`src/rtl/reset_seq_pkg.sv`:
```
// rtl/reset_seq_pkg.sv - shared types and sizing helpers for the reset sequencer
package reset_seq_pkg;

  typedef enum logic [1:0] {
    IDLE    = 2'd0,
    ASSERT  = 2'd1,
    HOLD    = 2'd2,
    RELEASE = 2'd3
  } state_t;

  // Wide enough to hold the larger of the hold and stagger reload values.
  function automatic int cnt_width(input int hold, input int stagger);
    int m;
    m = (hold > stagger) ? hold : stagger;
    return $clog2(m + 1);
  endfunction

endpackage

```
`src/rtl/reset_seq_ctrl_sync.sv`:
```
// rtl/reset_seq_ctrl_sync.sv - multi-flop synchroniser for the async reset request
module reset_sync_chain #(
  parameter int STAGES = 2
) (
  input  logic clk,
  input  logic rst_n,
  input  logic d,
  output logic q
);

  logic [STAGES-1:0] ff;

  always_ff @(posedge clk) begin
    if (!rst_n) begin
      ff <= '0;
    end else begin
      ff <= {ff[STAGES-2:0], d};
    end
  end

  assign q = ff[STAGES-1];

endmodule

```
`src/rtl/reset_seq_ctrl.sv`:
```
// rtl/reset_seq_ctrl.sv - stretches reset requests and releases NUM_CH domains in order
module reset_seq_ctrl
  import reset_seq_pkg::*;
#(
  parameter int NUM_CH      = 3,
  parameter int SYNC_STAGES = 2,
  parameter int HOLD_CYC    = 4,
  parameter int STAGGER     = 2
) (
  input  logic              clk,
  input  logic              rst_n,
  input  logic              async_reset_in,
  input  logic              sw_reset_req,
  output logic [NUM_CH-1:0] reset_out,
  output logic              busy,
  output logic              done
);

  localparam int CW  = cnt_width(HOLD_CYC, STAGGER);
  localparam int CHW = (NUM_CH > 1) ? $clog2(NUM_CH) : 1;

  localparam logic [CW-1:0]     HOLD_LOAD   = CW'(HOLD_CYC - 1);
  localparam logic [CW-1:0]     STAG_LOAD   = (STAGGER > 0) ? CW'(STAGGER - 1) : CW'(0);
  localparam logic [CHW-1:0]    LAST_CH     = CHW'(NUM_CH - 1);
  localparam logic [NUM_CH-1:0] ALL_ON      = '1;
  localparam logic [NUM_CH-1:0] ONE_BIT     = NUM_CH'(1);
  localparam bit                SINGLE_STEP = (STAGGER == 0) || (NUM_CH == 1);

  logic              sync_req;
  logic              req;

  state_t            state_q, state_d;
  logic [CW-1:0]     cnt_q, cnt_d;
  logic [CHW-1:0]    ch_q, ch_d;
  logic [NUM_CH-1:0] reset_q, reset_d;
  logic              busy_q, busy_d;
  logic              done_q, done_d;

  reset_sync_chain #(
    .STAGES (SYNC_STAGES)
  ) u_sync (
    .clk   (clk),
    .rst_n (rst_n),
    .d     (async_reset_in),
    .q     (sync_req)
  );

  assign req = sync_req | sw_reset_req;

  always_ff @(posedge clk) begin
    if (!rst_n) begin
      state_q <= HOLD;
      cnt_q   <= HOLD_LOAD;
      ch_q    <= '0;
      reset_q <= ALL_ON;
      busy_q  <= 1'b1;
      done_q  <= 1'b0;
    end else begin
      state_q <= state_d;
      cnt_q   <= cnt_d;
      ch_q    <= ch_d;
      reset_q <= reset_d;
      busy_q  <= busy_d;
      done_q  <= done_d;
    end
  end

  always_comb begin
    state_d = state_q;
    cnt_d   = cnt_q;
    ch_d    = ch_q;
    reset_d = reset_q;
    done_d  = 1'b0;

    if (req) begin
      state_d = ASSERT;
      reset_d = ALL_ON;
    end else begin
      case (state_q)
        IDLE: begin
          reset_d = '0;
        end
        ASSERT: begin
          state_d = HOLD;
          cnt_d   = HOLD_LOAD;
          reset_d = ALL_ON;
        end
        HOLD: begin
          if (cnt_q != '0) begin
            cnt_d = cnt_q - CW'(1);
          end else if (SINGLE_STEP) begin
            reset_d = '0;
            state_d = IDLE;
            done_d  = 1'b1;
          end else begin
            // Channel 0 leaves reset on the edge that ends the hold window.
            reset_d = reset_q & ~ONE_BIT;
            ch_d    = CHW'(1);
            cnt_d   = STAG_LOAD;
            state_d = RELEASE;
          end
        end
        RELEASE: begin
          if (cnt_q != '0) begin
            cnt_d = cnt_q - CW'(1);
          end else begin
            reset_d = reset_q & ~(ONE_BIT << ch_q);
            if (ch_q == LAST_CH) begin
              state_d = IDLE;
              done_d  = 1'b1;
            end else begin
              ch_d  = ch_q + CHW'(1);
              cnt_d = STAG_LOAD;
            end
          end
        end
        default: begin
          state_d = IDLE;
          reset_d = '0;
        end
      endcase
    end

    busy_d = |reset_d;
  end

  assign reset_out = reset_q;
  assign busy      = busy_q;
  assign done      = done_q;

endmodule
```
`config.mk`:
```
export PLATFORM = ihp-sg13g2
export DESIGN_NAME = reset_seq_ctrl
export DESIGN_NICKNAME = d
export VERILOG_FILES = /design/src/rtl/reset_seq_pkg.sv /design/src/rtl/reset_seq_ctrl_sync.sv /design/src/rtl/reset_seq_ctrl.sv
export SDC_FILE = /design/constraint.sdc
export NUM_CORES = 1
export LEC_CHECK = 0
export BUFFER_PORTS_ARGS = -buffer_cell sg13g2_buf_2
export CAP_MARGIN = 20
export CORE_AREA = 20 20 83 86
export CTS_CLUSTER_DIAMETER = 30
export CTS_CLUSTER_SIZE = 4
export DETAILED_ROUTE_END_ITERATION = 10
export DIE_AREA = 0 0 103 106
export PLACE_DENSITY = 0.46
export SLEW_MARGIN = 20
export SYNTH_ARGS = -nofsm -noshare
export SYNTH_HDL_FRONTEND = slang
export SYNTH_SLANG_ARGS = --single-unit
```
`constraint.sdc`:
```
create_clock -name clk -period 1.2 [get_ports clk]
set_clock_uncertainty 0.05 [all_clocks]
set_input_delay 0.12 -clock clk [delete_from_list [all_inputs] [get_ports clk]]
set_output_delay 0.12 -clock clk [all_outputs]
set_load 0.02 [all_outputs]
```
Word-level counts from Yosys, hierarchy flattened. Cells that the tools add are included.

Register bits after elaboration: 14. Output and inout bits: 5. Logic and storage cells: 55.

Add/sub/neg operators: 2. Equal/unequal tests: 11. Shifts and indexed selects: 1. Multiplexer cells: 18. Bitwise logic cells: 6. Reduce and logical (&&, ||, !) cells: 10.

Operators with widths (number): $mux W3 (5); $mux W2 (7); $ne A3 B3 Y1 const B (4); $pmux W3 S4 (1); $pmux W3 S3 (1); $eq A2 B2 Y1 const B (3); $ne A2 B2 Y1 const B (3); $pmux W2 S3 (1); $reduce_bool A3 Y1 (2); $reduce_and A5 Y1 (1); $pmux W2 S2 (1); $reduce_and A4 Y1 (1); $reduce_bool A4 Y1 (1); $reduce_or A4 Y1 (1); $and A3 B3 Y3 (1); $not A1 Y1 (3); $not A3 Y3 (1); $reduce_and A3 Y1 (1); $reduce_or A3 Y1 (1); $shl A1 B2 Y3 const A (1); $sub A3 B1 Y3 const B (1); $add A2 B1 Y2 const B (1); $eq A2 B1 Y1 const B (1); $logic_not A2 Y1 (1); other kinds (3) (4).

Logic depth before layout (Yosys ltp). Gate-level depths: netlist of the first run.

Depth after elaboration: 7. Depth in mapped cells: 5.

By module. From an unflattened synthesis of the first run, not the netlist that was laid out.

Cell total of the unflattened synthesis: 69. Area total of the unflattened synthesis: 1206.6 um^2.

Modules (own cells, without submodules): reset_seq_ctrl (instances 1, cells an instance 64, area each 1083.2 um^2); reset_sync_chain (instances 1, cells an instance 5, area each 123.4 um^2).

Worst setup path before layout of the first run. No wires, ideal clock.

Path type: flip-flop to flip-flop. Start point: register cnt_q[0]. End point: register ch_q[1]. Library setup time: 124 ps. Arrival time: 698 ps. Required time: 1026 ps. Slack: 329 ps. Stages on the path, launching flop included: 5. Buffers on the path: 0. Period minus slack after synthesis: 871 ps. Path through: dfrbpq_1 > nor3_2 > and3_1 > nand4_1 > a21oi_1.

Longest elaborated chain between the ends: 3.

Ends and longest elaborated chain: start, declared (line reset_seq_ctrl.sv:33) `logic [CW-1:0] cnt_q, cnt_d;`; start signal, assigned (line reset_seq_ctrl.sv:60) `cnt_q <= cnt_d;`; $reduce_bool A3 Y1 (*) (line reset_seq_ctrl.sv:89, reset_seq_ctrl.sv:104); $ne A2 B2 Y1 (no source line); $reduce_and A5 Y1 (no source line) (*); end signal, assigned (line reset_seq_ctrl.sv:61) `ch_q <= ch_d;`; end, declared (line reset_seq_ctrl.sv:34) `logic [CHW-1:0] ch_q, ch_d;`.

Every way passes the cells marked *; elsewhere a longest branch is shown, timed or not. A chain may end at the register's enable or synchronous reset.

Final worst setup path of the first run.
Start point: register state_q[0]. End point: register busy_q, in the netlist busy.

Longest elaborated chain between the ends: 4.

Ends and longest elaborated chain: start, declared (line reset_seq_ctrl.sv:32) `state_t state_q, state_d;`; start signal, assigned (line reset_seq_ctrl.sv:59) `state_q <= state_d;`; $eq A2 B2 Y1 (tied with other cells) (line reset_seq_ctrl.sv:79) `case (state_q)`; $pmux W3 S4 (*) (line reset_seq_ctrl.sv:79); $mux W3 (*) (line reset_seq_ctrl.sv:75) `if (req) begin`; $reduce_or A3 Y1 (*) (line reset_seq_ctrl.sv:124) `busy_d = |reset_d;`; end signal, assigned (line reset_seq_ctrl.sv:63) `busy_q <= busy_d;`; end, declared (line reset_seq_ctrl.sv:36) `logic busy_q, busy_d;`.

Marked as above.

==> results of run 1 <==
## cell families (layout without fill, tap and decap cells)
| family | count (synthesis) | in the layout | share of synthesized area |
|---|---|---|---|
| AO/OA/AOI/OAI | 12 | 12 | 0.0972 |
| buffers and inverters | 5 | 16 | 0.0266 |
| flip-flops | 14 | 14 | 0.592 |
| other | 1 | 14 | 0.00627 |
| AND/OR/NAND/NOR | 34 | 34 | 0.277 |
## registers in the layout, indices dropped and copies added, names as in the netlist
signal and cells:
ch_q 2, state_q 2, busy 1, reset_out 3, done 1, u_sync.ff 2, cnt_q 3
## cell usage after synthesis (2+ instances only)
| cell type | instances |
|---|---|
| dfrbpq_1 | 14 |
| o21ai_1 | 6 |
| nor3_1 | 2 |
| nand3_1 | 7 |
| nand4_1 | 2 |
| nand2_1 | 5 |
| or2_2 | 2 |
| and2_1 | 3 |
| nand2b_1 | 3 |
| inv_1 | 4 |
| a21oi_1 | 5 |
| nor2_1 | 4 |
## routing by layer
layer | track usage | vias to the layer above
Metal1 | - | 274
Metal4 | 0 | 0
Metal2 | 0.0630 | 187
Metal5 | 0 | -
Metal3 | 0.0346 | 6
## worst max-delay path: cells and delay by family, from the launching register on
family	cells	cell delay, ns
simple gates	4	0.60
flops	1	0.27
## where the power goes
| group | switching (mW) | internal (mW) |
|---|---|---|
| registers | 0.0104 | 0.618 |
| clock network | 0.0872 | 0.0504 |
| logic | 0.0289 | 0.0199 |
| total | 0.127 | 0.689 |
## how the worst min path moves through the flow
stage,startpoint,endpoint,slack [ns],depth (start not counted)
final,async_reset_in,u_sync.ff[0],0.04,2
after global routing,async_reset_in,u_sync.ff[0],0.03,2
after CTS,async_reset_in,u_sync.ff[0],0.03,2
after detailed placement,u_sync.ff[0],u_sync.ff[1],0.20,1
after global placement,u_sync.ff[0],u_sync.ff[1],0.20,1
after floorplan,rst_n,state_q[1],0.14,1
## through the flow
step | cell area [µm²] | setup slack (ns) | hold WS [ns] | power (mW)
final | 1350 | 0.179 | 0.0436 | 0.815
after global routing | 1350 | 0.0530 | 0.0313 | 0.848
after CTS | 1350 | 0.173 | 0.0317 | 0.826
after detailed placement | 1320 | 0.195 | 0.201 | 0.690
after global placement | 1320 | 0.192 | 0.201 | 0.690
after floorplan | 1250 | 0.329 | 0.135 | 0.674
## area by class of cell
cell class | count | area, µm²
fill | 261 | 2420
multi-input combinational | 46 | 434
sequential | 14 | 686
tie | 14 | 102
timing repair buffer | 9 | 79.8
inverter | 4 | 21.8
clock buffer | 3 | 27.2
==> metrics.md, run 1 <==
| Metric | Value |
|---|---|
| Final period demand of the worst path | `1.02 ns` |
| Crit-path cells | `nor2b_1 -> nand3_1 -> nand3_1 -> nand3b_1` |
| Crit start category | `flop` |
| Class of the worst hold path | `in2reg` |
| Crit-path max FO | `7` |
| CTS tree | `built` |
| Synthesized area per cell | `17.5 µm²` |
| Register bit total from synthesis | `14` |
| WL Metal4 | `31 µm` |
| R2R depth | `4` |
| Max-fanout violation count | `0` |
| Number of CTS-inserted buffers | `3` |
| Maxcap violations | `0` |
| Sequential fraction of the synthesis area | `0.592` |
| Wire per inst | `18.1 µm` |
| Highest Signal Layer | `Metal4` |
| Static Leak | `153 nW` |
| GRT overflow | `0` |
| Area growth syn-to-layout | `16.6%` |
| Core region area | `3770 µm²` |
| Cell Rows | `16` |
| Relative slew slack | `0.919` |
| Post-CTS setup buffers | `0` |
| Antenna Nets Post-Route | `0` |
| Outcome | `complete, no violations` |
| Internal reg-to-reg setup slack | `0.18 ns` |
| Total negative slack | `0 ns` |
| WL Metal2 | `855 µm` |
| Synth warn | `1` |
| Routed WL | `1630 µm` |
| Hold buffers post-CTS | `0` |
| Max Slew Vio Count | `0` |
| # Taps | `0` |
| Global-route wire length before repair | `2740 µm` |
| Most frequent cells in the layout | `14 x dfrbpq_1, 14 x tiehi, 11 x buf_2, 7 x nand3_1, 6 x o21ai_1` |
| Most used DFF post-synth | `dfrbpq_1` |
| CP max stage cell | `dfrbpq_1` |
| DP HPWL | `1280 µm` |
| PD cells | `604 nW/µm²` |
| Residual DRC | `0` |
| Layout Nets | `96` |
| Clock sink total | `14` |
| # setup viols final | `0` |
| Mapped Area | `1160 µm²` |
| CP Capture Point | `busy` |
| # placed instances | `87` |
| Worst slew pin tran | `0.203 ns` |
| Die width | `103 µm` |
| Worst-case clock buffer depth | `2` |
| Cells after Synth | `66` |
| Metal3 Wirelength | `740 µm` |
| Reg2reg end | `busy` |
| Post-layout util | `0.358` |
| Share of post-route cells with drive strength above 1 | `0.167` |
| DR vias | `467` |
| Starting DRT DRC Count | `39` |
| Worst EP required | `1.21 ns` |
| Largest net degree at the start of global routing | `9` |
| Yosys top cell by area | `dfrbpq_1` |
| Port buffer count | `8` |
| Final std cells w/o fill | `90` |
| Die area | `10900 µm²` |
| Cell variety after synth | `21` |
| Ant diodes | `0` |
| Area share of the largest cell type after synthesis | `0.592` |
| Worst R2R Start | `state_q[0]` |
| Die Y | `106 µm` |
| Number of global-route vias before repair | `481` |
| Highest clock rate | `0.979 GHz` |
| Gpl congestion | `0.480` |
| Arr. time, crit path | `1.03 ns` |
| CTS Root Cell | `buf_2` |
| Critical Path Source | `state_q[0]` |
| Initial core utilization | `0.307` |
| Most frequent CP cell | `nand3_1` |
| RSZ-0062 raised after global routing | `false` |
| H-Tree Depth | `1` |
| Post_cts resized | `0` |
| Worst-path clk slew | `0.08 ns` |
| Final period utilization | `0.851` |
| CP peak stage delay | `0.27 ns` |
| Crit end category | `flop` |
| GR Util All Layers | `0.0233` |
| Skew-Pair Late Insertion Delay | `0.17 ns` |
| Router iterations before antenna repair | `4` |
| Worst setup path class | `reg2reg` |
| Worst vdd ir | `3050 µV` |
| Final Hold Viols | `0` |
| Initial antenna violation count | `0` |
| Top post-synthesis cells by area | `dfrbpq_1 59%, nand3_1 5.5%, o21ai_1 4.7%, a21oi_1 3.9%, nand2_1 3.1%` |
| # IOs | `9` |
| Via density | `5.19` |
(Power assumes the default switching activity.)
==> run 2, diff against run 1 <==
Settings changed: ABC_AREA set to 1, PLACE_DENSITY 0.46 to 0.5.
Clock period 1.2 ns to 1 ns, I/O delays scaled along.
==> run 2 against run 1 <==
Against the previous run:
- sequential share of layout area is 6.0 points lower
- non-clock buffer count is 5 higher
- maximum frequency is 10% higher
- clock power is 20% higher
- clock-buffer cell count stayed put
- highest routed layer unchanged
==> metrics.md, run 2 <==
| Metric | Value |
|---|---|
| GR Util All Layers | `0.0263 (+0.00299)` |
| Layout Nets | `123 (+28%)` |
| # Taps | `0 (unchanged)` |
| Share of post-route cells with drive strength above 1 | `0.291 (+0.124)` |
| Arr. time, crit path | `0.93 ns (-0.10 ns)` |
| Worst setup path class | `reg2reg` |
| Final Hold Viols | `0 (unchanged)` |
| Top post-synthesis cells by area | `dfrbpq_1 53%, nand2_1 12%, nand3_1 5.6%, inv_1 4.6%, nor2_2 4.2%` |
| Worst-case clock buffer depth | `2 (unchanged)` |
| Antenna Nets Post-Route | `0 (unchanged)` |
| # setup viols final | `0 (unchanged)` |
| Most used DFF post-synth | `dfrbpq_1` |
| Mapped Area | `1300 µm² (+12%)` |
| Number of CTS-inserted buffers | `3 (unchanged)` |
| Ant diodes | `0 (unchanged)` |
| Most frequent cells in the layout | `20 x nand2_1, 14 x tiehi, 11 x inv_1, 11 x buf_2` |
| Global-route wire length before repair | `3100 µm (+13%)` |
| Sequential fraction of the synthesis area | `0.528 (-0.0645)` |
| Worst EP required | `1.01 ns (-0.20 ns)` |
| Area growth syn-to-layout | `19.7%` |
| Synthesized area per cell | `14.9 µm² (-15%)` |
| Worst-path clk slew | `0.08 ns (about the same)` |
| Initial antenna violation count | `0 (unchanged)` |
| Residual DRC | `0 (unchanged)` |
| Yosys top cell by area | `dfrbpq_1` |
| Final hold slack | `0.0118 ns (-0.0318 ns)` |
| Max Slew Vio Count | `0 (unchanged)` |
| Number of global-route vias before repair | `556 (+16%)` |
| Die width | `103 µm (unchanged)` |
| H-Tree Depth | `1 (unchanged)` |
| Cells after Synth | `87 (+32%)` |
| Wire per inst | `16.3 µm (-9.8%)` |
| # IOs | `9 (unchanged)` |
| Routed WL | `1910 µm (+17%)` |
| CTS Root Cell | `buf_2` |
| Area share of the largest cell type after synthesis | `0.528 (-0.0645)` |
| Worst slew pin tran | `0.137 ns (-0.0664 ns)` |
| Starting DRT DRC Count | `28 (-28%)` |
| Core region area | `3770 µm² (unchanged)` |
| Relative slew slack | `0.946 (+0.0265)` |
| Register bit total from synthesis | `14 (unchanged)` |
| GRT overflow | `0 (unchanged)` |
| Crit start category | `flop` |
| Final instance area | `1550 µm² (+15%)` |
| Post-layout util | `0.412 (+0.0543)` |
| Highest clock rate | `1.08 GHz (+10%)` |
| Clock sink total | `14 (unchanged)` |
| Gpl congestion | `0.474 (-1.2%)` |
| Crit end category | `flop` |
| Final period utilization | `0.925 (+0.0745)` |
| Commonest non-fill, non-tap cell in the layout | `nand2_1` |
| Maxcap violations | `0 (unchanged)` |
| Outcome | `complete, no violations` |
| Largest net degree at the start of global routing | `9 (unchanged)` |
| Cell variety after synth | `16 (-24%)` |
| Skew-Pair Late Insertion Delay | `0.17 ns (about the same)` |
| Final period demand of the worst path | `0.925 ns (-0.0957 ns)` |
| Initial core utilization | `0.344 (+0.0375)` |
| Die Y | `106 µm (unchanged)` |
| CP peak stage delay | `0.21 ns (-0.06 ns)` |
| Crit-path max FO | `4 (-3)` |
| Placed Area | `1470 µm² (+11%)` |
| Count leader, synth | `nand2_1` |
| Cell Rows | `16 (unchanged)` |
| Worst vdd ir | `11200 µV (+270%)` |
| Die area | `10900 µm² (unchanged)` |
| Synth cell count leaders | `22 x nand2_1, 14 x dfrbpq_1, 11 x inv_1` |
| Max-fanout violation count | `0 (unchanged)` |
| Crit-path cells | `nor2_2 -> nand2b_2 -> nand2_2 -> nand3_1 -> nand2_2 -> nor2_1 -> nor2_2` |
| Router iterations before antenna repair | `4 (unchanged)` |
| Port buffer count | `8 (unchanged)` |
| Synth warn | `1 (unchanged)` |
| Class of the worst hold path | `in2reg` |
| CTS tree | `built` |
| CP max stage cell | `dfrbpq_2` |
| DP HPWL | `1500 µm (+17%)` |
| Static Leak | `143 nW (-6.2%)` |
| Via density | `4.90 (-5.6%)` |
| PD cells | `660 nW/µm² (+9.3%)` |
| Power consumption | `1.03 mW (+26%)` |
| DR vias | `573 (+23%)` |
[run 2: what timing repair did]
action                                 4_1_cts  5_1_grt
hold buffers                                 0        0
setup buffers                                0        5
endpoints found under the hold margin        0        0
setup endpoints to repair                    0        5
gates resized for setup                      0        8
[run 2: cells by family after synthesis]
family          count (synthesis)  share of synthesized area
flops                          14                      0.528
compound gates                 10                     0.0740
other cells                     1                    0.00559
buf+inv                        14                     0.0628
simple gates                   48                      0.330
[run 2: worst max-delay path, delay by kind of cell (launching register included)]
family	cells	cell delay (ns)
flops	1	0.21
simple gates	7	0.56
[run 2: layout make-up]
type                            instances  area [µm²]
Fill cell                             244        2220
Sequential cell                        14         697
Multi-Input combinational cell         58         532
Timing Repair Buffer                   14         116
Tie cell                               14         102
Inverter                               14        81.6
Clock buffer                            3        27.2
[run 2: per-layer routing]
layer,global-route usage,up-vias,wire length [µm]
Metal5,0,-,0
Metal4,0,0,38
Metal2,0.0699,230,1070
Metal3,0.0398,11,801
Metal1,-,332,-
[run 2: metrics by stage]
stage | setup slack [ns] | TNS, ns | instances
6_report | 0.0746 | 0 | 117
5_1_grt | -0.000437 | -0.000437 | 117
4_1_cts | 0.0458 | 0 | 112
3_5_place_dp | 0.0922 | 0 | 109
3_3_place_gp | 0.0994 | 0 | 109
2_1_floorplan | 0.174 | 0 | 100
[run 2: worst paths after layout]
path              slack (ns)  cells after the start            from           end
setup / recovery        0.07                      7        cnt_q[1]      cnt_q[2]
hold / removal          0.01                      3  async_reset_in  u_sync.ff[0]
setup reg to reg        0.07                      7        cnt_q[1]      cnt_q[2]
hold reg to reg         0.22                      2    u_sync.ff[0]  u_sync.ff[1]
[run 2: power by group]
part	internal, mW	switching (mW)	total [mW]
registers	0.754	0.0141	0.768
clock network	0.0604	0.104	0.165
logic	0.0335	0.0605	0.0940
total	0.847	0.179	1.03
==> run 3, diff against run 2 <==
Settings changed: CORE_AREA 20 20 83 86 to 18 18 81 84, DIE_AREA 0 0 103 106 to 0 0 99 102.
Clock period 1 ns to 0.9 ns, I/O delays scaled along.
==> run 3 against run 2 <==
Against the previous run:
- combinational power up 26%
- sequential share of layout area down 2.6 points
- worst hold slack better by 0.049 ns
- non-clock buffer count up 9
- largest cell class unchanged
- cell count up 7.7%
- largest power group unchanged
- clock-buffer cell count unchanged
- worst setup slack worse by 0.029 ns
- critical path depth unchanged
- clock power up 14%
- critical endpoint unchanged
- cell area up 6.0%
==> metrics.md, run 3 (synthesized netlist as in run 2, its figures left out) <==
| Metric | Value |
|---|---|
| Outcome | `complete, no violations` |
| Wire per inst | `15.9 µm (-2.4%)` |
| Starting DRT DRC Count | `40 (+43%)` |
| Final instance area | `1650 µm² (+6.0%)` |
| Port buffer count | `8 (unchanged)` |
| Global-route wire length before repair | `3380 µm (+9.3%)` |
| Share of post-route cells with drive strength above 1 | `0.278 (-0.0128)` |
| Clock Power Share | `0.163 (+0.003)` |
| Initial antenna violation count | `0 (unchanged)` |
| H-Tree Depth | `1 (unchanged)` |
| Class of the worst hold path | `in2reg` |
| FILL cells | `266 (+9.0%)` |
| Internal reg-to-reg setup slack | `0.05 ns (-0.03 ns)` |
| Sw Share | `0.178 (+0.00350)` |
| Most frequent cells in the layout | `21 x nand2_1, 14 x tiehi, 12 x buf_2, 12 x buf_1, 11 x inv_1` |
| Arr. time, crit path | `0.86 ns (-0.07 ns)` |
| Routed WL | `2010 µm (+5.1%)` |
| Ant diodes | `0 (unchanged)` |
| Gpl congestion | `0.453 (-4.4%)` |
| Final period utilization | `0.949 (+0.0237)` |
| CTS tree | `built` |
| PD cells | `700 nW/µm² (+6.1%)` |
| CP top delay family | `simple AND/OR/NAND/NOR gates` |
| Final period demand of the worst path | `0.854 ns (-0.0712 ns)` |
| Initial core utilization | `0.324 (-0.0202)` |
| Max-fanout violation count | `0 (unchanged)` |
| Sw Pwr | `205 µW (+15%)` |
| Number of global-route vias before repair | `600 (+7.9%)` |
| Commonest non-fill, non-tap cell in the layout | `nand2_1` |
| Crit-path max FO | `4 (unchanged)` |
| Worst EP required | `0.91 ns (-0.10 ns)` |
| Antenna Nets Post-Route | `0 (unchanged)` |
| # setup viols final | `0 (unchanged)` |
| Total negative slack | `0 ns (unchanged)` |
| Final Hold Viols | `0 (unchanged)` |
| Worst-path clk slew | `0.08 ns (about the same)` |
| Largest net degree at the start of global routing | `9 (unchanged)` |
| Crit-path cells | `nor2_2 -> nand2b_2 -> nand2_2 -> nand3_1 -> nand2_2 -> nor2_1 -> nor2_2` |
| RSZ-0062 raised after global routing | `true` |
| Die area | `10100 µm² (-7.5%)` |
| DR vias | `606 (+5.8%)` |
| Max Slew Vio Count | `0 (unchanged)` |
| Worst slew pin tran | `0.153 ns (+0.0167 ns)` |
| CP peak stage delay | `0.21 ns (about the same)` |
| Layout Nets | `132 (+7.3%)` |
| Die width | `99 µm (-3.9%)` |
| Core region area | `4010 µm² (+6.2%)` |
| Die Y | `102 µm (-3.8%)` |
| Cell Rows | `17 (+1)` |
| Power consumption | `1.15 mW (+12%)` |
| Number of CTS-inserted buffers | `3 (unchanged)` |
| Crit end category | `flop` |
| CTS Root Cell | `buf_2` |
| Skew-Pair Late Insertion Delay | `0.18 ns (about the same)` |
| GR Util All Layers | `0.0315 (+0.00520)` |
| Flop pwr share | `0.735 (-0.013)` |
| Worst-case clock buffer depth | `2 (unchanged)` |
| GRT overflow | `0 (unchanged)` |
| DP HPWL | `1540 µm (+2.5%)` |
| Worst path bufs/invs | `0 (unchanged)` |
| Logic pwr share | `0.102 (+0.010)` |
| # placed instances | `116 (+6.4%)` |
| Crit start category | `flop` |
| Via density | `4.81 (-1.8%)` |
| Router iterations before antenna repair | `3 (-1)` |
| Clock sink total | `14 (unchanged)` |
| Maxcap violations | `0 (unchanged)` |
| Area growth syn-to-layout | `26.8%` |
| Final std cells w/o fill | `126 (+7.7%)` |
| Relative slew slack | `0.939 (-0.00667)` |
| CP max stage cell | `dfrbpq_2` |
| # Taps | `0 (unchanged)` |
| Worst setup path class | `reg2reg` |
| Residual DRC | `0 (unchanged)` |
| Worst vdd ir | `4930 µV (-56%)` |
| Placed Area | `1520 µm² (+3.4%)` |
| Highest clock rate | `1.17 GHz (+8.3%)` |
| # IOs | `9 (unchanged)` |
| Static Leak | `151 nW (+5.5%)` |
| Pint | `949 µW (+12%)` |
-- run 3: area by class of cell --
type                    count  area [µm²]  share of cell area
clock buffers               3        27.2              0.0165
flip-flops and latches     14         695               0.422
repair buffers             23         209               0.127
multi-input cells          58         533               0.324
inverters                  14        81.6              0.0496
tie cells                  14         102              0.0617
-- run 3: worst paths after layout --
| check | from | end | cells after the start |
|---|---|---|---|
| hold reg to reg | u_sync.ff[0] | u_sync.ff[1] | 2 |
| setup reg to reg | cnt_q[1] | cnt_q[2] | 7 |
| setup / recovery | cnt_q[1] | cnt_q[2] | 7 |
| hold / removal | sw_reset_req | done | 4 |
-- run 3: routing by layer --
metal / global-route usage / part of all wire / routed length [µm]
Metal5: 0 / 0 / 0
Metal4: 0 / 0.031 / 63
Metal3: 0.0476 / 0.40 / 794
Metal2: 0.0818 / 0.57 / 1150
-- run 3: tightest hold or removal path, delay by kind of cell --
family | cells | cell delay, ns
buffers and inverters | 1 | 0.06
AND/OR/NAND/NOR | 3 | 0.12
-- run 3: timing repair --
item / in CTS / in global routing
setup buffers: 0 / 6
hold endpoints to repair: 1 / 0
hold buffers: 1 / 0
resized for setup: 0 / 10
endpoints found under the setup margin: 0 / 9
-- run 3: through the flow --
step	util	setup WS [ns]	hold slack [ns]
global placement	0.380	0.0402	0.188
finish	0.411	0.0458	0.0613
global route	0.411	-0.0655	0.0598
detailed placement	0.380	0.0417	0.194
floorplan	-	0.0738	0.109
CTS	0.391	0.0206	0.0533
-- run 3: power groups by stage --
| stage | Combinational (mW) | Sequential [mW] | Clock [mW] |
|---|---|---|---|
| after floorplan | 0.0671 | 0.862 | 0 |
| after global placement | 0.105 | 0.860 | 0 |
| after detailed placement | 0.104 | 0.860 | 0 |
| after CTS | 0.107 | 0.842 | 0.202 |
| after global routing | 0.137 | 0.846 | 0.228 |
| final | 0.118 | 0.848 | 0.188 |
